==> src/rtl/muldiv_sequencer_pkg.sv <==
// Shared encodings for the iterative RV32M multiply/divide unit.
package muldiv_sequencer_pkg;

    localparam logic [2:0] MULDIV_MUL    = 3'b000;
    localparam logic [2:0] MULDIV_MULH   = 3'b001;
    localparam logic [2:0] MULDIV_MULHSU = 3'b010;
    localparam logic [2:0] MULDIV_MULHU  = 3'b011;
    localparam logic [2:0] MULDIV_DIV    = 3'b100;
    localparam logic [2:0] MULDIV_DIVU   = 3'b101;
    localparam logic [2:0] MULDIV_REM    = 3'b110;
    localparam logic [2:0] MULDIV_REMU   = 3'b111;

    localparam logic [31:0] MD_DIV_ZERO_QUOT = 32'hFFFF_FFFF;
    localparam logic [31:0] MD_OVF_QUOT      = 32'h8000_0000;

    typedef enum logic [1:0] {
        MdStateIdle,
        MdStateBusy,
        MdStateDone
    } md_state_e;

    function automatic logic op_a_signed(input logic [2:0] f);
        return (f == MULDIV_MULH) || (f == MULDIV_MULHSU) || (f == MULDIV_DIV) ||
               (f == MULDIV_REM);
    endfunction

    function automatic logic op_b_signed(input logic [2:0] f);
        return (f == MULDIV_MULH) || (f == MULDIV_DIV) || (f == MULDIV_REM);
    endfunction

endpackage

==> src/rtl/muldiv_sequencer_datapath.sv <==
// Operand/accumulator registers: shift-add multiply, restoring divide, sign fix-up.
module muldiv_datapath
    import muldiv_sequencer_pkg::*;
#(
    parameter int unsigned XLEN = 32
) (
    input  logic            clk,
    input  logic            reset_n,
    input  logic            load_i,
    input  logic            step_i,
    input  logic            finish_i,
    input  logic            fast_i,
    input  logic [2:0]      func_i,
    input  logic [XLEN-1:0] a_i,
    input  logic [XLEN-1:0] b_i,
    input  logic [XLEN-1:0] fast_result_i,
    output logic [XLEN-1:0] result_o
);

    logic [2:0]      func_q;
    logic            sign_q;
    logic [XLEN-1:0] opnd_q, hi_q, lo_q, result_q;

    logic            a_neg, b_neg, sign_ld;
    logic [XLEN-1:0] a_mag, b_mag;

    logic [XLEN:0]     mul_sum, div_shift, div_diff;
    logic [2*XLEN-1:0] prod_nxt, prod_fix;
    logic              div_ge;
    logic [XLEN-1:0]   rem_nxt, quo_nxt, rem_fix, quo_fix;
    logic [XLEN-1:0]   step_hi, step_lo, final_res;

    always_comb begin
        a_neg = op_a_signed(func_i) & a_i[XLEN-1];
        b_neg = op_b_signed(func_i) & b_i[XLEN-1];
        a_mag = a_neg ? -a_i : a_i;
        b_mag = b_neg ? -b_i : b_i;
        unique case (func_i)
            MULDIV_MULH, MULDIV_DIV:  sign_ld = a_neg ^ b_neg;
            MULDIV_MULHSU, MULDIV_REM: sign_ld = a_neg;
            default:                  sign_ld = 1'b0;
        endcase
    end

    // Multiply: hi:lo is the product register, lo initially holds the multiplier.
    // Divide: hi is the partial remainder, lo shifts dividend bits out and quotient bits in.
    always_comb begin
        mul_sum   = {1'b0, hi_q} + {1'b0, opnd_q};
        prod_nxt  = lo_q[0] ? {mul_sum, lo_q[XLEN-1:1]} : {1'b0, hi_q, lo_q[XLEN-1:1]};
        div_shift = {hi_q, lo_q[XLEN-1]};
        div_diff  = div_shift - {1'b0, opnd_q};
        div_ge    = !div_diff[XLEN];
        rem_nxt   = div_ge ? div_diff[XLEN-1:0] : div_shift[XLEN-1:0];
        quo_nxt   = {lo_q[XLEN-2:0], div_ge};
        step_hi   = func_q[2] ? rem_nxt : prod_nxt[2*XLEN-1:XLEN];
        step_lo   = func_q[2] ? quo_nxt : prod_nxt[XLEN-1:0];
        prod_fix  = sign_q ? -prod_nxt : prod_nxt;
        quo_fix   = sign_q ? -quo_nxt : quo_nxt;
        rem_fix   = sign_q ? -rem_nxt : rem_nxt;
        unique case (func_q)
            MULDIV_MUL:                              final_res = prod_fix[XLEN-1:0];
            MULDIV_MULH, MULDIV_MULHSU, MULDIV_MULHU: final_res = prod_fix[2*XLEN-1:XLEN];
            MULDIV_DIV, MULDIV_DIVU:                 final_res = quo_fix;
            default:                                 final_res = rem_fix;
        endcase
    end

    always_ff @(posedge clk or negedge reset_n) begin
        if (!reset_n) begin
            func_q   <= MULDIV_MUL;
            sign_q   <= 1'b0;
            opnd_q   <= '0;
            hi_q     <= '0;
            lo_q     <= '0;
            result_q <= '0;
        end else begin
            if (load_i) begin
                func_q <= func_i;
                sign_q <= sign_ld;
                opnd_q <= func_i[2] ? b_mag : a_mag;
                hi_q   <= '0;
                lo_q   <= func_i[2] ? a_mag : b_mag;
            end else if (step_i) begin
                hi_q <= step_hi;
                lo_q <= step_lo;
            end
            if (finish_i) begin
                result_q <= final_res;
            end else if (fast_i) begin
                result_q <= fast_result_i;
            end
        end
    end

    assign result_o = result_q;

endmodule

==> src/rtl/muldiv_sequencer.sv <==
// RV32M multiply/divide sequencer: FSM, iteration counter, fast paths and stall handshake.
module muldiv_sequencer
    import muldiv_sequencer_pkg::*;
#(
    parameter int unsigned XLEN  = 32,
    parameter int unsigned CNT_W = 5
) (
    input  logic            clk,
    input  logic            reset_n,
    input  logic            start,
    input  logic [2:0]      function_in,
    input  logic [XLEN-1:0] rs1_data_in,
    input  logic [XLEN-1:0] rs2_data_in,
    input  logic            invalidate,
    output logic            busy,
    output logic            result_valid,
    output logic [XLEN-1:0] result
);

    md_state_e        state_q;
    logic [CNT_W-1:0] count_q;

    logic            accept, div_zero, div_ovf, fast_hit;
    logic            load, step, finish, fast;
    logic [XLEN-1:0] fast_result;

    always_comb begin
        div_zero = (rs2_data_in == '0);
        div_ovf  = ((function_in == MULDIV_DIV) || (function_in == MULDIV_REM)) &&
                   (rs1_data_in == MD_OVF_QUOT) && (rs2_data_in == MD_DIV_ZERO_QUOT);
        fast_hit = function_in[2] && (div_zero || div_ovf);
        // funct3[1] selects remainder among the divide ops.
        if (function_in[1]) begin
            fast_result = div_zero ? rs1_data_in : '0;
        end else begin
            fast_result = div_zero ? MD_DIV_ZERO_QUOT : MD_OVF_QUOT;
        end
        accept = (state_q == MdStateIdle) && start && !invalidate;
        load   = accept && !fast_hit;
        fast   = accept && fast_hit;
        step   = (state_q == MdStateBusy) && !invalidate;
        finish = step && (count_q == {CNT_W{1'b1}});
    end

    assign busy = !invalidate &&
                  (((state_q == MdStateIdle) && start) || (state_q == MdStateBusy));
    assign result_valid = !invalidate && (state_q == MdStateDone);

    always_ff @(posedge clk or negedge reset_n) begin
        if (!reset_n) begin
            state_q <= MdStateIdle;
            count_q <= '0;
        end else if (invalidate) begin
            state_q <= MdStateIdle;
            count_q <= '0;
        end else begin
            unique case (state_q)
                MdStateIdle: begin
                    count_q <= '0;
                    if (start) begin
                        state_q <= fast_hit ? MdStateDone : MdStateBusy;
                    end
                end
                MdStateBusy: begin
                    count_q <= count_q + 1'b1;
                    if (count_q == {CNT_W{1'b1}}) begin
                        state_q <= MdStateDone;
                    end
                end
                default: begin
                    state_q <= MdStateIdle;
                end
            endcase
        end
    end

    muldiv_datapath #(
        .XLEN(XLEN)
    ) u_datapath (
        .clk          (clk),
        .reset_n      (reset_n),
        .load_i       (load),
        .step_i       (step),
        .finish_i     (finish),
        .fast_i       (fast),
        .func_i       (function_in),
        .a_i          (rs1_data_in),
        .b_i          (rs2_data_in),
        .fast_result_i(fast_result),
        .result_o     (result)
    );

endmodule
==> config.mk <==
export PLATFORM = ihp-sg13g2
export DESIGN_NAME = muldiv_sequencer
export DESIGN_NICKNAME = d
export VERILOG_FILES = /design/src/rtl/muldiv_sequencer_pkg.sv /design/src/rtl/muldiv_sequencer_datapath.sv /design/src/rtl/muldiv_sequencer.sv
export SDC_FILE = /design/constraint.sdc
export NUM_CORES = 1
export LEC_CHECK = 0
export BUFFER_PORTS_ARGS = -buffer_cell sg13g2_buf_4
export CORE_MARGIN = 20
export CORE_UTILIZATION = 46
export CTS_CLUSTER_SIZE = 5
export DETAILED_ROUTE_END_ITERATION = 6
export HOLD_SLACK_MARGIN = 0.02
export SYNTH_ARGS = -nofsm -noshare
export SYNTH_HDL_FRONTEND = slang
export SYNTH_SLANG_ARGS = --single-unit
==> constraint.sdc <==
create_clock -name clk -period 4.7 [get_ports clk]
set_input_delay 1.41 -clock clk [delete_from_list [all_inputs] [get_ports clk]]
set_output_delay 1.41 -clock clk [all_outputs]
set_load 0.01 [all_outputs]
==> ihp-sg13g2_excerpts/config.mk <==
# From ihp-sg13g2/config.mk (excerpt)
# A value set with ?= is a default, which the design's own settings replace.
export DONT_USE_CELLS += \
sg13g2_lgcp_1 \
sg13g2_sighold \
sg13g2_slgcp_1 \
sg13g2_dfrbp_2
export CORE_MARGIN ?= 17.5
export PLACE_DENSITY ?= 0.65
export MIN_ROUTING_LAYER    ?= Metal2
export MAX_ROUTING_LAYER    ?= Metal5
==> ihp-sg13g2_excerpts/tech.lef <==
# From ihp-sg13g2/lef/sg13g2_tech.lef (excerpt)
LAYER Metal2
  TYPE ROUTING ;
  DIRECTION VERTICAL ;
  PITCH 0.48 ;
  WIDTH 0.20 ;
END Metal2
LAYER Metal3
  TYPE ROUTING ;
  DIRECTION HORIZONTAL ;
  PITCH 0.42 ;
  WIDTH 0.20 ;
END Metal3
LAYER Metal4
  TYPE ROUTING ;
  DIRECTION VERTICAL ;
  PITCH 0.48 ;
  WIDTH 0.20 ;
END Metal4
LAYER Metal5
  TYPE ROUTING ;
  DIRECTION HORIZONTAL ;
  PITCH 0.42 ;
  WIDTH 0.20 ;
END Metal5
# From ihp-sg13g2/lef/sg13g2_stdcell.lef (excerpt)
SITE CoreSite
  CLASS CORE ;
  SIZE 0.48 BY 3.78 ;
END CoreSite
==> ihp-sg13g2_excerpts/setRC.tcl <==
# From ihp-sg13g2/setRC.tcl (excerpt)
# Resistance in kohm and capacitance in pF, per um of wire. Final timing uses extracted values instead.
set_layer_rc -layer Metal2 -resistance 2.53519E-03 -capacitance 1.69121E-04
set_layer_rc -layer Metal3 -resistance 1.54329E-03 -capacitance 1.82832E-04
set_layer_rc -layer Metal4 -resistance 6.31424E-04 -capacitance 1.66454E-04
set_layer_rc -layer Metal5 -resistance 6.84051E-04 -capacitance 8.57431E-05
set_wire_rc -signal -resistance 2.07259E-03 -capacitance 1.73072E-04
set_wire_rc -clock -resistance 2.48603E-03 -capacitance 1.44812E-04
==> ihp-sg13g2_excerpts/cells.lib <==
/* An excerpt, not the whole library; the values are those that the flow read. It holds, for a
   selection of cell families, the type with the most total area after synthesis of run 1. Some
   cells of the worst setup path after synthesis of run 1 are included. Some of that path's arcs
   have their delay table, with only the index points near the path's slews and loads. Where several
   tables fit an arc's edges, the slowest sets its delay; tables that set no delay on this path are
   left out. Other cells, attributes and tables are omitted. */
/* ihp-sg13g2/lib/sg13g2_stdcell_typ_1p20V_25C.lib */
library (sg13g2_stdcell_typ_1p20V_25C) {
  delay_model : table_lookup;
  capacitive_load_unit (1,pf);
  leakage_power_unit : "1pW";
  time_unit : "1ns";
  voltage_unit : "1V";
  nom_temperature : 25;
  nom_voltage : 1.2;
  operating_conditions (sg13g2_stdcell_typ_1p20V_25C) {
    process : 1;
    temperature : 25;
    voltage : 1.2;
  }
  lu_table_template (TIMING_DELAY_7x7ds1) {
    variable_1 : input_net_transition;
    variable_2 : total_output_net_capacitance;
  }
  cell (sg13g2_buf_1) {
    area : 7.2576;
    pin (X) {
      direction : "output";
      function : "A";
      timing () {
        related_pin : "A";
        timing_sense : positive_unate;
        timing_type : combinational;
        cell_fall (TIMING_DELAY_7x7ds1) {
          index_1 ("0.0186, 0.0966, 0.174");
          index_2 ("0.001, 0.0234");
          values ( \
            "0.0526983, 0.107891", \
            "0.0854813, 0.142136", \
            "0.105421, 0.163464" \
          );
        }
      }
    }
    pin (A) {
      direction : "input";
      capacitance : 0.00226339;
      rise_capacitance : 0.00229273;
      fall_capacitance : 0.00223405;
    }
  }
  cell (sg13g2_dfrbpq_1) {
    area : 48.9888;
    cell_leakage_power : 510.516;
    pin (Q) {
      direction : "output";
      function : "IQ";
    }
    pin (CLK) {
      direction : "input";
      capacitance : 0.00276968;
      rise_capacitance : 0.00296935;
      fall_capacitance : 0.00253673;
    }
    pin (D) {
      direction : "input";
      capacitance : 0.00141962;
      rise_capacitance : 0.00140953;
      fall_capacitance : 0.00142972;
    }
    pin (RESET_B) {
      direction : "input";
      capacitance : 0.00508666;
      rise_capacitance : 0.00509659;
      fall_capacitance : 0.00507838;
    }
    ff (IQ,IQN) {
      clear : "RESET_B'";
      clocked_on : "CLK";
      next_state : "D";
    }
  }
  cell (sg13g2_mux2_1) {
    area : 18.144;
    cell_leakage_power : 246.339;
    pin (X) {
      direction : "output";
      function : "(!S*A0)+(S*A1)";
    }
    pin (A0) {
      direction : "input";
      capacitance : 0.00278055;
      rise_capacitance : 0.00282301;
      fall_capacitance : 0.00273808;
    }
    pin (A1) {
      direction : "input";
      capacitance : 0.00288461;
      rise_capacitance : 0.0029269;
      fall_capacitance : 0.00284232;
    }
    pin (S) {
      direction : "input";
      capacitance : 0.00505031;
      rise_capacitance : 0.00509659;
      fall_capacitance : 0.00500403;
    }
  }
  cell (sg13g2_nand2_1) {
    area : 7.2576;
    cell_leakage_power : 81.2456;
    pin (Y) {
      direction : "output";
      function : "!(A*B)";
    }
    pin (A) {
      direction : "input";
      capacitance : 0.00288593;
      rise_capacitance : 0.00292764;
      fall_capacitance : 0.00284422;
    }
    pin (B) {
      direction : "input";
      capacitance : 0.00297812;
      rise_capacitance : 0.00309603;
      fall_capacitance : 0.0028602;
    }
  }
  cell (sg13g2_nand3_1) {
    area : 9.072;
    pin (Y) {
      direction : "output";
      function : "!(A*B*C)";
      timing () {
        related_pin : "C";
        timing_sense : negative_unate;
        timing_type : combinational;
        cell_fall (TIMING_DELAY_7x7ds1) {
          index_1 ("0.0966, 0.174");
          index_2 ("0.001, 0.0234");
          values ( \
            "0.0828929, 0.223763", \
            "0.099889, 0.250183" \
          );
        }
      }
    }
    pin (A) {
      direction : "input";
      capacitance : 0.00287977;
      rise_capacitance : 0.00291574;
      fall_capacitance : 0.0028438;
    }
    pin (B) {
      direction : "input";
      capacitance : 0.00300949;
      rise_capacitance : 0.00311491;
      fall_capacitance : 0.00290407;
    }
    pin (C) {
      direction : "input";
      capacitance : 0.00297917;
      rise_capacitance : 0.00310025;
      fall_capacitance : 0.00285809;
    }
  }
  cell (sg13g2_nor3_2) {
    area : 16.3296;
    pin (Y) {
      direction : "output";
      function : "!(A+B+C)";
      timing () {
        related_pin : "B";
        timing_sense : negative_unate;
        timing_type : combinational;
        cell_rise (TIMING_DELAY_7x7ds1) {
          index_1 ("0.0186, 0.0966");
          index_2 ("0.001, 0.0468");
          values ( \
            "0.0646975, 0.269395", \
            "0.0892436, 0.298488" \
          );
        }
      }
    }
    pin (A) {
      direction : "input";
      capacitance : 0.00575969;
      rise_capacitance : 0.00569391;
      fall_capacitance : 0.00582547;
    }
    pin (B) {
      direction : "input";
      capacitance : 0.0057518;
      rise_capacitance : 0.00575015;
      fall_capacitance : 0.00575344;
    }
    pin (C) {
      direction : "input";
      capacitance : 0.00557185;
      rise_capacitance : 0.00574315;
      fall_capacitance : 0.00540054;
    }
  }
  cell (sg13g2_o21ai_1) {
    area : 9.072;
    cell_leakage_power : 126.64;
    pin (Y) {
      direction : "output";
      function : "!((A1+A2)*B1)";
      timing () {
        related_pin : "B1";
        timing_sense : negative_unate;
        timing_type : combinational;
        when : "(!A1 * A2)";
        cell_fall (TIMING_DELAY_7x7ds1) {
          index_1 ("0.0186, 0.0966");
          index_2 ("0.001, 0.0234");
          values ( \
            "0.0305325, 0.125421", \
            "0.0513187, 0.164905" \
          );
        }
      }
    }
    pin (A1) {
      direction : "input";
      capacitance : 0.00337155;
      rise_capacitance : 0.00346418;
      fall_capacitance : 0.00327892;
    }
    pin (A2) {
      direction : "input";
      capacitance : 0.0033406;
      rise_capacitance : 0.00352754;
      fall_capacitance : 0.00315366;
    }
    pin (B1) {
      direction : "input";
      capacitance : 0.00320963;
      rise_capacitance : 0.00329962;
      fall_capacitance : 0.00311964;
    }
  }
  cell (sg13g2_or3_1) {
    area : 12.7008;
    pin (X) {
      direction : "output";
      function : "(A+B+C)";
      timing () {
        related_pin : "C";
        timing_sense : positive_unate;
        timing_type : combinational;
        cell_fall (TIMING_DELAY_7x7ds1) {
          index_1 ("0.0186, 0.0966");
          index_2 ("0.001, 0.0234, 0.039");
          values ( \
            "0.11264, 0.18736, 0.225768", \
            "0.141305, 0.216676, 0.254781" \
          );
        }
      }
    }
    pin (A) {
      direction : "input";
      capacitance : 0.00259423;
      rise_capacitance : 0.00260481;
      fall_capacitance : 0.00258366;
    }
    pin (B) {
      direction : "input";
      capacitance : 0.00252763;
      rise_capacitance : 0.00256438;
      fall_capacitance : 0.00249088;
    }
    pin (C) {
      direction : "input";
      capacitance : 0.00240308;
      rise_capacitance : 0.00249939;
      fall_capacitance : 0.00230678;
    }
  }
  cell (sg13g2_xnor2_1) {
    area : 14.5152;
    cell_leakage_power : 194.767;
    pin (Y) {
      direction : "output";
      function : "!(A^B)";
    }
    pin (A) {
      direction : "input";
      capacitance : 0.00562179;
      rise_capacitance : 0.00565498;
      fall_capacitance : 0.0055886;
    }
    pin (B) {
      direction : "input";
      capacitance : 0.00508831;
      rise_capacitance : 0.00510961;
      fall_capacitance : 0.00506701;
    }
  }
}
-- Word level (Yosys, flattened, before mapping)
Cells that the tools add are included.
- add/subtract/negate cells: 8
- $mul: 0
- div/mod/pow operators: 0
- $lt $le $gt $ge: 0
- equality and inequality tests: 16
- shifts and indexed selects: 0
- mux-type cells: 29
- bitwise logic cells: 3
- reductions and logical operators: 33
- operators with widths (kind ; count):
    $mux 32 ; 17
    $mux 64 ; 2
    $neg 32->32 ; 4
    $pmux 32 s3 ; 1
    $eq 32x32->1 const B ; 2
    $neg 64->64 ; 1
    $add 32x32->33 ; 1
    $sub 33x32->33 ; 1
    $logic_not 32->1 ; 1
    $mux 31 ; 1
    $eq 3x3->1 const B ; 4
    $logic_and 1x1->1 ; 11
    $pmux 5 s2 ; 1
    $eq 3x2->1 const B ; 3
    $logic_or 1x1->1 ; 8
    $mux 2 ; 4
    $eq 3x1->1 const B ; 2
    $reduce_or 2->1 ; 3
    $add 5x1->5 const B ; 1
    $eq 5x5->1 const B ; 1
    $mux 5 ; 1
    $pmux 2 s2 ; 1
    $reduce_bool 2->1 ; 2
    $logic_not 1->1 ; 3
    12 further kinds ; 13
- register bits: 139
- bits in latches: 0
- bits in writable memories: 0
- bits in read-only memories: 0
- input port bits: 71
- word-level logic and storage cells: 97
- memories: 0

-- Longest topological paths before layout
Gate-level depths: netlist of run 1.
- depth after elaboration: 10
- gate-level depth with buffers: 26
- mapped depth without buffers: 16

-- By module
Synthesis of run 1 repeated with hierarchy kept, for this count alone.
- cell total of the unflattened synthesis: 2971
- area total of the unflattened synthesis: 34593.0 sq um
- modules (own cells, without submodules) (module ; times used ; cells an instance ; area each (sq um)):
    muldiv_datapath ; 1 ; 2789 ; 32325.2
    muldiv_sequencer ; 1 ; 182 ; 2267.8

-- Least setup slack after synthesis of run 1
No wires, ideal clock.
- kind: input to register
- start: input port rs2_data_in[0]
- end: register u_datapath.result_q[14], in the netlist u_datapath.result_o[14]
- setup time: 128 ps
- data arrival time: 3815 ps
- required time: 4572 ps
- setup slack: 758 ps
- cell stages on the path: 20
- buffers on the path: 6
- cell sequence: buf_4 -> or4_1 -> buf_1 -> nor4_2 -> nand4_1 -> nor4_1 -> nor2b_1 -> nand3b_1 -> buf_2 -> nor3_2 -> nand3_1 -> or3_1 -> buf_1 -> nor4_1 -> nor2b_1 -> a21o_1 -> buf_4 -> buf_4 -> o21ai_1 -> o21ai_1
- cells in the longest elaborated chain, start to end: 6
- elaborated cells between the ends (all ways): 12
- classes of those cells: eq/ne (1); mux (5); reduce/logical (6)
- ends and longest elaborated chain (what ; line ; text):
    start: declaration ; muldiv_sequencer.sv:13 ; input logic [XLEN-1:0] rs2_data_in,
    $eq 32x32->1 ; muldiv_sequencer.sv:30 ; (rs1_data_in == MD_OVF_QUOT) && (rs2_data_in == MD_DIV_ZERO_QUOT);
    $logic_and 1x1->1 ; muldiv_sequencer.sv:30 ;
    $logic_or 1x1->1 ; muldiv_sequencer.sv:31 ; fast_hit = function_in[2] && (div_zero || div_ovf);
    $logic_and 1x1->1 ; muldiv_sequencer.sv:31 ;
    $logic_and 1x1->1 ; muldiv_sequencer.sv:40 ; fast = accept && fast_hit;
    $reduce_bool 2->1 (no source line) ; - ;
    end signal: assignment ; muldiv_sequencer_datapath.sv:88 ; result_q <= final_res;
    end signal: assignment ; muldiv_sequencer_datapath.sv:90 ; result_q <= fast_result_i;
    end: declaration ; muldiv_sequencer_datapath.sv:22 ; logic [XLEN-1:0] opnd_q, hi_q, lo_q, result_q;
Parallel ways exist; a longest one is shown, timed or not. The select of a mux whose other input is x is not followed.
A chain may end at the register's enable or synchronous reset.

-- Final worst setup path of run 1
- start: register u_datapath.hi_q[1]
- end: register u_datapath.result_q[28], in the netlist u_datapath.result_o[28]
- cells in the longest elaborated chain, start to end: 6
- elaborated cells between the ends (all ways): 13
- classes of those cells: add/sub (5); mux (7); reduce/logical (1)
- ends and longest elaborated chain (what ; line ; text):
    start: declaration ; muldiv_sequencer_datapath.sv:22 ;
    start signal: assignment ; muldiv_sequencer_datapath.sv:84 ; hi_q <= step_hi;
    $add 32x32->33 or $sub 33x32->33 (tied branches) ; muldiv_sequencer_datapath.sv:48, muldiv_sequencer_datapath.sv:51 ;
    $mux 64, or another cell as far along ; muldiv_sequencer_datapath.sv:49 ; prod_nxt = lo_q[0] ? {mul_sum, lo_q[XLEN-1:1]} : {1'b0, hi_q, lo_q[XLEN-1:1]};
    $neg 64->64, or another cell as far along ; muldiv_sequencer_datapath.sv:57 ; prod_fix = sign_q ? -prod_nxt : prod_nxt;
    $mux 64, or another cell as far along ; muldiv_sequencer_datapath.sv:57 ;
    $pmux 32 s3 (*) ; muldiv_sequencer_datapath.sv:60 ; unique case (func_q)
    $mux 32 (*) ; muldiv_sequencer_datapath.sv:87 ; if (finish_i) begin
Every way passes the cells marked *; elsewhere a longest branch is shown, timed or not.

-- Use of the excerpt's cells after synthesis of run 1
- cells by type (cell type ; count ; area of all instances (sq um)):
    dfrbpq_1 ; 139 ; 6809.4
    o21ai_1 ; 338 ; 3066.3
    xnor2_1 ; 176 ; 2554.7
    nand2_1 ; 296 ; 2148.2
    mux2_1 ; 115 ; 2086.6
    buf_1 ; 272 ; 1974.1
    nand3_1 ; 128 ; 1161.2
    or3_1 ; 17 ; 215.9
    nor3_2 ; 4 ; 65.3
    other types (30) ; 1290 ; 13196.5
    total ; 2775 ; 33278.3

-- Worst setup path after synthesis of run 1, arc by arc
No wires, ideal clock.
- kind: input to register
- input arrival: 1.4100 ns
- arc by arc (cell type ; pins ; edge in and out ; input slew (ns) ; fanout ; load (pF) ; cell delay (ns)):
    buf_4 ; A->X ; fall->fall ; 0.0000 ; 6 ; 0.0160 ; 0.0638
    or4_1 ; B->X ; fall->fall ; 0.0267 ; 1 ; 0.0022 ; 0.1889
    buf_1 ; A->X ; fall->fall ; 0.0396 ; 3 ; 0.0113 ; 0.0872
    nor4_2 ; C->Y ; fall->rise ; 0.0450 ; 4 ; 0.0123 ; 0.1677
    nand4_1 ; B->Y ; rise->fall ; 0.1655 ; 3 ; 0.0084 ; 0.1781
    nor4_1 ; D->Y ; fall->rise ; 0.1421 ; 2 ; 0.0053 ; 0.1598
    nor2b_1 ; B_N->Y ; rise->rise ; 0.1636 ; 3 ; 0.0093 ; 0.1727
    nand3b_1 ; C->Y ; rise->fall ; 0.0954 ; 1 ; 0.0026 ; 0.0948
    buf_2 ; A->X ; fall->fall ; 0.0540 ; 5 ; 0.0173 ; 0.0996
    nor3_2 ; B->Y ; fall->rise ; 0.0403 ; 3 ; 0.0092 ; 0.1084
    nand3_1 ; C->Y ; rise->fall ; 0.0989 ; 3 ; 0.0083 ; 0.1294
    or3_1 ; C->X ; fall->fall ; 0.0959 ; 1 ; 0.0022 ; 0.1452
    buf_1 ; A->X ; fall->fall ; 0.0326 ; 3 ; 0.0110 ; 0.0834
    nor4_1 ; D->Y ; fall->rise ; 0.0440 ; 2 ; 0.0046 ; 0.1222
    nor2b_1 ; B_N->Y ; rise->rise ; 0.1408 ; 2 ; 0.0058 ; 0.1460
    a21o_1 ; A1->X ; rise->rise ; 0.0776 ; 1 ; 0.0039 ; 0.1169
    buf_4 ; A->X ; rise->rise ; 0.0328 ; 10 ; 0.0337 ; 0.1053
    buf_4 ; A->X ; rise->rise ; 0.0506 ; 10 ; 0.0330 ; 0.1143
    o21ai_1 ; B1->Y ; rise->fall ; 0.0505 ; 1 ; 0.0032 ; 0.0489
    o21ai_1 ; A2->Y ; fall->rise ; 0.0460 ; 1 ; 0.0014 ; 0.0718
- data arrival time: 3.8146 ns
- required time: 4.5724 ns
- setup slack: 0.7578 ns

==> flow_metrics.tcl, run 1 <==
set metrics [dict create \
    status "finished with violations" \
    violations "fanout limit" \
    seq_area_um2 6810 \
    p_seq_frac 0.298 \
    final.setup.worst_slack_ns 0.359 \
    slowest_stage "a221oi_1" \
    num_rows 70 \
    gr-usage-metal2 0.264 \
    setup_total_negative_slack_ns 0 \
    syn2layout_area_growth_pct 5.36 \
    drt_first_pass_iters 5 \
    whs_ns 0.294 \
    clkPwrFrac 0.202 \
    wl_um 84500 \
    nFillCells 4355 \
    n_antenna_cell 0 \
    drv_fanout 1 \
    fin_crit_sh 0.924 \
    cts_buffer_depth 3 \
    h-tree-depth 5 \
    drc 0 \
    vias 19596 \
    path_clk_slew_ns 0.03 \
    clock_latency_ns 0.38 \
    tap_cells 0 \
    switchingPower_mw 2.95 \
    syn_avg_cell_area_um2 12.0 \
    leakagePower_nw 2420 \
    min_from "u_datapath.result_o[3]" \
    finalSetupViolations 0 \
    grt_usage 0.115 \
    place_congestion 0.555 \
    fp.dieW_um 309 \
    ir_worst_vdd_mv 9.27 \
    start_util 0.468 \
    p_int_mw 4.39 \
    via_per_inst 6.92 \
    fp.dieH_um 309 \
    rsz0062_at_grt "no" \
    ys_seq_area_frac 0.205 \
    r2r-start "u_datapath.hi_q[1]" \
    grt-ovfl-total 0 \
    path_common_cell "a221oi_1" \
    cp_cell_sequence "inv_2 > a221oi_1 > or4_1 > nand3_1 > nor3_1 > nor3_1 > a221oi_1 > buf_8 > buf_1 > o21ai_1 > a221oi_1 > nand4_1 > buf_2 > nor4_2 > and2_2 > nand4_1 > mux2_1 > a221oi_1 > buf_2 > a21oi_1" \
    period_needed_ns 4.34 \
    drt_iter0_markers 1317 \
    netSwitchingFraction 0.402 \
    synth_top_area_frac 0.205 \
    top_usage_layer "Metal2" \
    cts_resized 0 \
    multi_input_area_um2 22500 \
    cts_sinks 139 \
    ys_types 39 \
    ys_warn_count 1 \
    grt_pass1_vias 19193 \
    synth_nets 2846 \
    relSlewSlack 0.752 \
    grt_pass1_wl_um 130000 \
    use_metal4 0.00645 \
    crit_path_max_fanout 7 \
    hold_viol_final 0 \
    worstSetupPathType "flop to flop" \
    cts_tree "done" \
    final_common_cell "o21ai_1" \
    power_density_nw_per_um2 209 \
    cap_viol_max_count 0 \
    cp.buffers_inverters 5 \
    synth_area_um2 33300 \
    required_ns 4.95 \
    startpoint "u_datapath.hi_q[1]" \
    nNetsFinal 2894 \
    ant_nets 0 \
    fin_skew_ns 0.00675 \
    die_area_um2 95500 \
    yosysTopAreaCell "dfrbpq_1" \
    grt_max_degree 17 \
    ys_ff_latch 139 \
    critical_path.top_delay_family "simple AND/OR/NAND/NOR gates" \
    max_freq_mhz 230 \
    io_pins 105 \
    crit_arrival_ns 4.59 \
    slowest_delay_ns 0.35 \
    cts-root-buf "buf_8" \
    core_um2 71100 \
    ys_top_cells_by_area "dfrbpq_1, o21ai_1, xnor2_1, nand2_1, mux2_1" \
    final_cell_mix "o21ai_1, nand2_1, buf_1" \
    worst_pin_slew_ns 0.623 \
    layout-drive-gt1-share 0.0678 \
    io_buffers 104 \
    syn-instance-count 2775 \
    wl_per_cell_um 29.8 \
    dp_slack_ns 0.203 \
    slew_violations 0 \
    ctsHoldBuffers 0 \
    stdcell_count 2832 \
    dp_hpwl_um 70000 \
    min_path_type "flop to flop" \
    end_kind "flop" \
    cts-buffers-inserted 49 \
    cts_setup_buffers 0 \
    use_metal3 0.197 \
    worstSetupStartpointType "flop" \
    dp_cells 2772 \
    antenna_found_initial 0 \
    power_frac_comb 0.500 \
]
==> worst register-to-register path: cells and delay by family (launching register included) <==
family	cells	stage delay (ns)
AO/OA/AOI/OAI	6	1.29
flip-flops	1	0.26
multiplexers	1	0.19
buffers and inverters	5	0.69
AND/OR/NAND/NOR	8	1.76
==> routing by layer <==
layer   wire length [um]  vias up
Metal1                 -     9645
Metal2             38300     9115
Metal5                94        -
Metal3             40600      823
Metal4              5620       13
==> sequential cells by signal (all words and copies together), names as in the netlist <==
signal               cells
u_datapath.func_q        3
u_datapath.sign_q        1
state_q                  2
count_q                  5
u_datapath.result_o     32
u_datapath.opnd_q       32
u_datapath.hi_q         32
u_datapath.lo_q         32
==> power by group through the flow <==
stage | sequential (mW) | clock (mW) | combinational (mW)
finish | 2.19 | 1.48 | 3.67
global route | 2.22 | 1.55 | 4.03
CTS | 2.18 | 1.49 | 3.62
detailed placement | 2.20 | 0 | 3.59
global placement | 2.19 | 0 | 3.52
floorplan | 1.96 | 0 | 3.17
==> cells by family (layout without fill, tap and decap cells) <==
kind of cell | Yosys count | in the layout | share of synthesized area
flops | 139 | 139 | 0.205
buf+inv | 486 | 543 | 0.120
mux | 116 | 116 | 0.0638
compound gates | 682 | 682 | 0.208
simple gates | 1089 | 1089 | 0.289
xor+xnor | 263 | 263 | 0.115
==> synth_stat cells <==
library cell  instances
mux2_1              115
nor2_2                1
nand2_1             296
nor3_1               55
and2_2                1
a21o_1               60
a21oi_2               1
nor4_2               10
xor2_1               87
nor2_1              205
dfrbpq_1            139
a221oi_1             80
o21ai_1             338
a22oi_1              39
nand2b_1             80
and3_1               21
nor2b_2               1
xnor2_1             176
or2_1                47
buf_16                2
nor4_1               28
a21oi_1             164
and3_2                2
and2_1               55
buf_8                 8
inv_1                90
nand3_1             128
buf_2                71
buf_1               272
mux4_1                1
or3_1                17
nor3_2                4
and4_1               13
nand3b_1             11
nand4_1              52
or4_1                16
buf_4                40
inv_2                 3
nor2b_1              46
==> layout make-up <==
| type | instances | area share |
|---|---|---|
| multi-input cells | 2150 | 0.641 |
| flip-flops and latches | 139 | 0.194 |
| repair buffers | 390 | 0.105 |
| clock buffers | 49 | 0.0429 |
| inverters | 93 | 0.0146 |
| clock inverters | 11 | 0.00171 |
==> metrics by stage <==
step,power (mW),area (um^2),util
after floorplan,5.13,33300,-
after global placement,5.70,33500,0.471
after detailed placement,5.78,33500,0.471
after CTS,7.29,35100,0.493
after global routing,7.79,35100,0.493
final,7.34,35100,0.493
==> final timing paths <==
kind | to | slack [ns] | cells past startpoint
hold reg to reg | u_datapath.result_o[3] | 0.29 | 2
hold / removal | u_datapath.result_o[3] | 0.29 | 2
min in group asynchronous | u_datapath.result_o[8] | 1.24 | 1
setup reg to reg | u_datapath.result_o[28] | 0.36 | 20
max in group asynchronous | u_datapath.hi_q[31] | 2.52 | 5
setup / recovery | u_datapath.result_o[28] | 0.36 | 20
Power figures use the tool's default switching activity.
==> run 2: changes to the inputs <==
--- a/config.mk
+++ b/config.mk
@@ -5,12 +5,13 @@
 export SDC_FILE = /design/constraint.sdc
 export NUM_CORES = 1
 export LEC_CHECK = 0
+export ABC_CLOCK_PERIOD_IN_PS = 4700
 export BUFFER_PORTS_ARGS = -buffer_cell sg13g2_buf_4
 export CORE_MARGIN = 20
-export CORE_UTILIZATION = 46
+export CORE_UTILIZATION = 35
 export CTS_CLUSTER_SIZE = 5
 export DETAILED_ROUTE_END_ITERATION = 6
-export HOLD_SLACK_MARGIN = 0.02
+export HOLD_SLACK_MARGIN = 0.06
 export SYNTH_ARGS = -nofsm -noshare
 export SYNTH_HDL_FRONTEND = slang
 export SYNTH_SLANG_ARGS = --single-unit
==> flow_metrics.tcl, run 2 (synthesized netlist as in run 1, its figures left out) <==
set metrics [dict create \
    ctsHoldBuffers 0 \
    r2r_end "u_datapath.result_o[31]" \
    period_needed_ns 4.18 \
    worstSetupStartpointType "input pin" \
    wl_um 83800 \
    end_kind "flop" \
    cts_buffer_depth 3 \
    power_density_nw_per_um2 221 \
    start_util 0.357 \
    dp_slack_ns 0.236 \
    final.setup.worst_slack_ns 0.524 \
    placed_cell_area_um2 33500 \
    status "finished with violations" \
    ff2ff_setup_slack_ns 0.64 \
    via_per_inst 6.77 \
    clkPwrFrac 0.260 \
    grt_usage 0.0877 \
    ir_worst_vdd_mv 4.91 \
    vias 19169 \
    cts_resized 0 \
    cap_viol_max_count 0 \
    drt_iter0_markers 1432 \
    io_buffers 104 \
    cts-buffers-inserted 49 \
    relSlewSlack 0.780 \
    place_congestion 0.532 \
    cts-root-buf "buf_16" \
    finalSetupViolations 0 \
    leakagePower_nw 3760 \
    grt_pass1_vias 18552 \
    fin_skew_ns 0.00754 \
    min_path_type "flop to flop" \
    die_area_um2 121000 \
    antenna_found_initial 0 \
    fin_crit_sh 0.889 \
    drv_fanout 1 \
    cts_tree "done" \
    io_pins 105 \
    fp.dieH_um 348 \
    total_power_mw 7.90 \
    tap_cells 0 \
    final_common_cell "o21ai_1" \
    grt-ovfl-total 0 \
    h-tree-depth 5 \
    cp-endpoint "u_datapath.hi_q[1]" \
    dp_hpwl_um 70000 \
    violations "fanout limit" \
    p_int_mw 4.89 \
    path_clk_slew_ns 0.02 \
    grt_pass1_wl_um 127000 \
    setup_total_negative_slack_ns 0 \
    metal2Wirelength_um 40100 \
    drc 0 \
    worst_pin_slew_ns 0.551 \
    power_frac_comb 0.463 \
    final_area_um2 35800 \
    syn2layout_area_growth_pct 7.50 \
    wl_per_cell_um 29.6 \
    fin_util 0.384 \
    drt_first_pass_iters 5 \
    netSwitchingFraction 0.381 \
    cts_setup_buffers 0 \
    slew_violations 0 \
    rsz0062_at_grt "no" \
    startpoint "rs2_data_in[0]" \
    n_antenna_cell 0 \
    fp.dieW_um 348 \
    hold_viol_final 0 \
    dr_wl_metal4_um 4680 \
    worstSetupPathType "input pin to flop" \
    crit_arrival_ns 4.34 \
    r2r-start "u_datapath.opnd_q[3]" \
    dr_wl_metal3_um 39000 \
    nNetsFinal 2895 \
    clock_latency_ns 0.30 \
    grt_max_degree 17 \
    core_um2 93200 \
    r2r_cells 18 \
    switchingPower_mw 3.01 \
    required_ns 4.86 \
    crit_path_max_fanout 8 \
    num_rows 80 \
    p_seq_frac 0.277 \
    layout-drive-gt1-share 0.0667 \
    ant_nets 0 \
    final_cell_mix "o21ai_1, nand2_1, buf_1" \
    max_freq_mhz 239 \
    cts_sinks 139 \
]
## run 2: cell count changes in the layout (fill, tap and decap cells not counted), sizes merged
cell | before | now
buf | 439 | 440
## run 2: worst min path at each step
stage	slack [ns]	from	end	cells past startpoint
final	0.29	u_datapath.result_o[7]	u_datapath.result_o[7]	2
after global placement	0.28	u_datapath.result_o[11]	u_datapath.result_o[11]	2
after global routing	0.31	u_datapath.result_o[6]	u_datapath.result_o[6]	2
after floorplan	0.29	u_datapath.result_o[20]	u_datapath.result_o[20]	2
after detailed placement	0.28	u_datapath.result_o[11]	u_datapath.result_o[11]	2
after CTS	0.29	u_datapath.result_o[11]	u_datapath.result_o[11]	2
## run 2: cell type report
class                      instances  area, um^2
sequential                       139        6810
fill                            6089       57400
clock buffer                      49        2220
inverter                          93         512
timing repair buffer             391        3690
multi-input combinational       2150       22500
clock inverter                    11        59.9
## run 2: worst max-delay path, cell delays in order
cell and delay, ns:
buf_4 0.07, or4_1 0.24, nor4_2 0.20, nand4_1 0.22
nor4_1 0.21, nor2b_1 0.20, nand3b_1 0.22, nor3_2 0.18
nand3_1 0.15, or3_1 0.18, nor2_2 0.08, a22oi_1 0.10
nand2b_1 0.19, buf_4 0.17, buf_1 0.16, buf_1 0.19
nand3_1 0.12, o21ai_1 0.05
## run 2: through the flow
stage / hold slack (ns) / std cells
4_1_cts: 0.288 / 2833
3_5_place_dp: 0.283 / 2773
2_1_floorplan: 0.287 / 2775
6_report: 0.287 / 2833
3_3_place_gp: 0.282 / 2773
5_1_grt: 0.307 / 2833
## run 2: routing by layer
metal / vias to the layer above / track usage / part of all wire
Metal1: 9645 / - / -
Metal2: 8948 / 0.206 / 0.48
Metal3: 573 / 0.147 / 0.47
Metal4: 3 / 0.00475 / 0.056
Metal5: - / 0 / 0.00013
## run 2: power by group through the flow
stage	Combinational, mW	Sequential, mW	Clock, mW
CTS	3.62	2.18	2.06
floorplan	3.17	1.96	0
global route	4.02	2.22	2.12
finish	3.66	2.18	2.05
global placement	3.58	2.19	0
detailed placement	3.58	2.19	0
==> run 3: changes to the inputs <==
--- a/config.mk
+++ b/config.mk
@@ -5,8 +5,8 @@
 export SDC_FILE = /design/constraint.sdc
 export NUM_CORES = 1
 export LEC_CHECK = 0
-export ABC_CLOCK_PERIOD_IN_PS = 4700
-export BUFFER_PORTS_ARGS = -buffer_cell sg13g2_buf_4
+export ABC_CLOCK_PERIOD_IN_PS = 4800
+export BUFFER_PORTS_ARGS = -buffer_cell sg13g2_buf_2
 export CORE_MARGIN = 20
 export CORE_UTILIZATION = 35
 export CTS_CLUSTER_SIZE = 5
==> constraint.sdc (replaced) <==
create_clock -name clk -period 4.8 [get_ports clk]
set_input_delay 1.44 -clock clk [delete_from_list [all_inputs] [get_ports clk]]
set_output_delay 1.44 -clock clk [all_outputs]
set_load 0.01 [all_outputs]
==> flow_metrics.tcl, run 3 (synthesized netlist as in run 1, its figures left out) <==
set metrics [dict create \
    core_um2 93200 \
    ctsHoldBuffers 0 \
    final_common_cell "o21ai_1" \
    final_cell_mix "o21ai_1, nand2_1, buf_1" \
    cts_resized 0 \
    layout-drive-gt1-share 0.0660 \
    fin_skew_ns 0.00668 \
    violations "fanout limit" \
    critical_path.top_delay_family "simple AND/OR/NAND/NOR gates" \
    grt_pass1_vias 18562 \
    crit_path_max_fanout 8 \
    fin_crit_sh 0.899 \
    io_pins 105 \
    fp.dieW_um 348 \
    die_area_um2 121000 \
    cp.buffers_inverters 5 \
    drt_iter0_markers 1458 \
    min_path_type "flop to flop" \
    crit_arrival_ns 4.49 \
    final.setup.worst_slack_ns 0.484 \
    via_per_inst 6.75 \
    period_needed_ns 4.32 \
    worst_pin_slew_ns 0.634 \
    path_common_cell "a221oi_1" \
    antenna_found_initial 0 \
    slowest_delay_ns 0.36 \
    leakagePower_nw 3790 \
    status "finished with violations" \
    cp_cell_sequence "inv_2 > a221oi_1 > or4_1 > nand3_1 > nor3_1 > nor3_1 > a221oi_1 > buf_8 > buf_4 > buf_4 > nand2b_1 > nand4_1 > nor4_2 > and3_1 > and2_2 > nand4_1 > mux2_1 > a221oi_1 > buf_1 > a21oi_1" \
    end_kind "flop" \
    io_buffers 104 \
    cts-root-buf "buf_16" \
    drt_first_pass_iters 5 \
    worstSetupStartpointType "flop" \
    cts_buffer_depth 3 \
    start_util 0.357 \
    h-tree-depth 5 \
    dp_hpwl_um 68600 \
    grt_usage 0.0866 \
    hold_viol_final 0 \
    wl_per_cell_um 29.2 \
    power_density_nw_per_um2 220 \
    drc 0 \
    max_freq_mhz 232 \
    path_clk_slew_ns 0.02 \
    clock_latency_ns 0.29 \
    nNetsFinal 2895 \
    cts_tree "done" \
    ir_worst_vdd_mv 8.94 \
    finalSetupViolations 0 \
    grt_pass1_wl_um 126000 \
    relSlewSlack 0.747 \
    cts-buffers-inserted 49 \
    fp.dieH_um 348 \
    vias 19110 \
    syn2layout_area_growth_pct 5.65 \
    worstSetupPathType "flop to flop" \
    cts_setup_buffers 0 \
    grt-ovfl-total 0 \
    wl_um 82800 \
    num_rows 80 \
    ant_nets 0 \
    rsz0062_at_grt "no" \
    required_ns 4.97 \
    grt_max_degree 17 \
    cts_sinks 139 \
    slowest_stage "nor3_1" \
    cap_viol_max_count 0 \
    slew_violations 0 \
    n_antenna_cell 0 \
    setup_total_negative_slack_ns 0 \
    total_power_mw 7.72 \
    drv_fanout 1 \
    dp_slack_ns 0.318 \
    tap_cells 0 \
    place_congestion 0.541 \
]
-- run 3: changes by cell type in the layout (fill, tap and decap cells not counted) --
| cell | change |
|---|---|
| buf_8 | -3 |
| buf_4 | -104 |
| buf_2 | +105 |
| buf_1 | +2 |
-- run 3: where the power goes --
part	internal [mW]	switching, mW	total [mW]
Clock	1.48	0.534	2.02
Sequential	1.88	0.260	2.14
Combinational	1.40	2.15	3.56
Total	4.77	2.95	7.72
-- run 3: routing by layer --
layer / part of all wire / vias up / GRT usage / routed length, um
Metal1: - / 9628 / - / -
Metal4: 0.049 / 4 / 0.00271 / 4020
Metal3: 0.47 / 589 / 0.146 / 38800
Metal2: 0.48 / 8889 / 0.203 / 40000
Metal5: 0.00021 / - / 0 / 17
-- run 3: path summary, 6_finish.rpt --
path                                    startpoint                      end  slack, ns  depth (start not counted)
max                             u_datapath.hi_q[1]  u_datapath.result_o[28]       0.48                         20
min                        u_datapath.result_o[14]  u_datapath.result_o[14]       0.28                          2
max reg2reg                     u_datapath.hi_q[1]  u_datapath.result_o[28]       0.48                         20
min reg2reg                u_datapath.result_o[14]  u_datapath.result_o[14]       0.28                          2
max in group asynchronous                  reset_n  u_datapath.result_o[21]       2.55                          4
min in group asynchronous                  reset_n   u_datapath.result_o[4]       1.64                          2
-- run 3: cell type report --
class                   count  area, um^2
inverters                  93         512
fillers                  6131       58000
multi-input cells        2150       22500
repair buffers            391        3080
clock buffers              49        2220
clock inverters            11        59.9
flip-flops and latches    139        6810
-- run 3: worst reg2reg max path, delay by kind of cell, from the launching register on --
family,cells,stage delay (ns)
and+or+nand+nor,10,2.23
DFF,1,0.26
buffers and inverters,5,0.71
muxes,1,0.18
AOI/OAI and AO/OA,4,0.81
-- run 3: per-stage QoR --
stage	instance area (um^2)	util	instances	hold WS, ns
detailed placement	32900	0.353	2773	0.277
CTS	35200	0.377	2833	0.283
global route	35200	0.377	2833	0.290
finish	35200	0.377	2833	0.282
global placement	32900	0.353	2773	0.272
floorplan	33300	-	2775	0.287
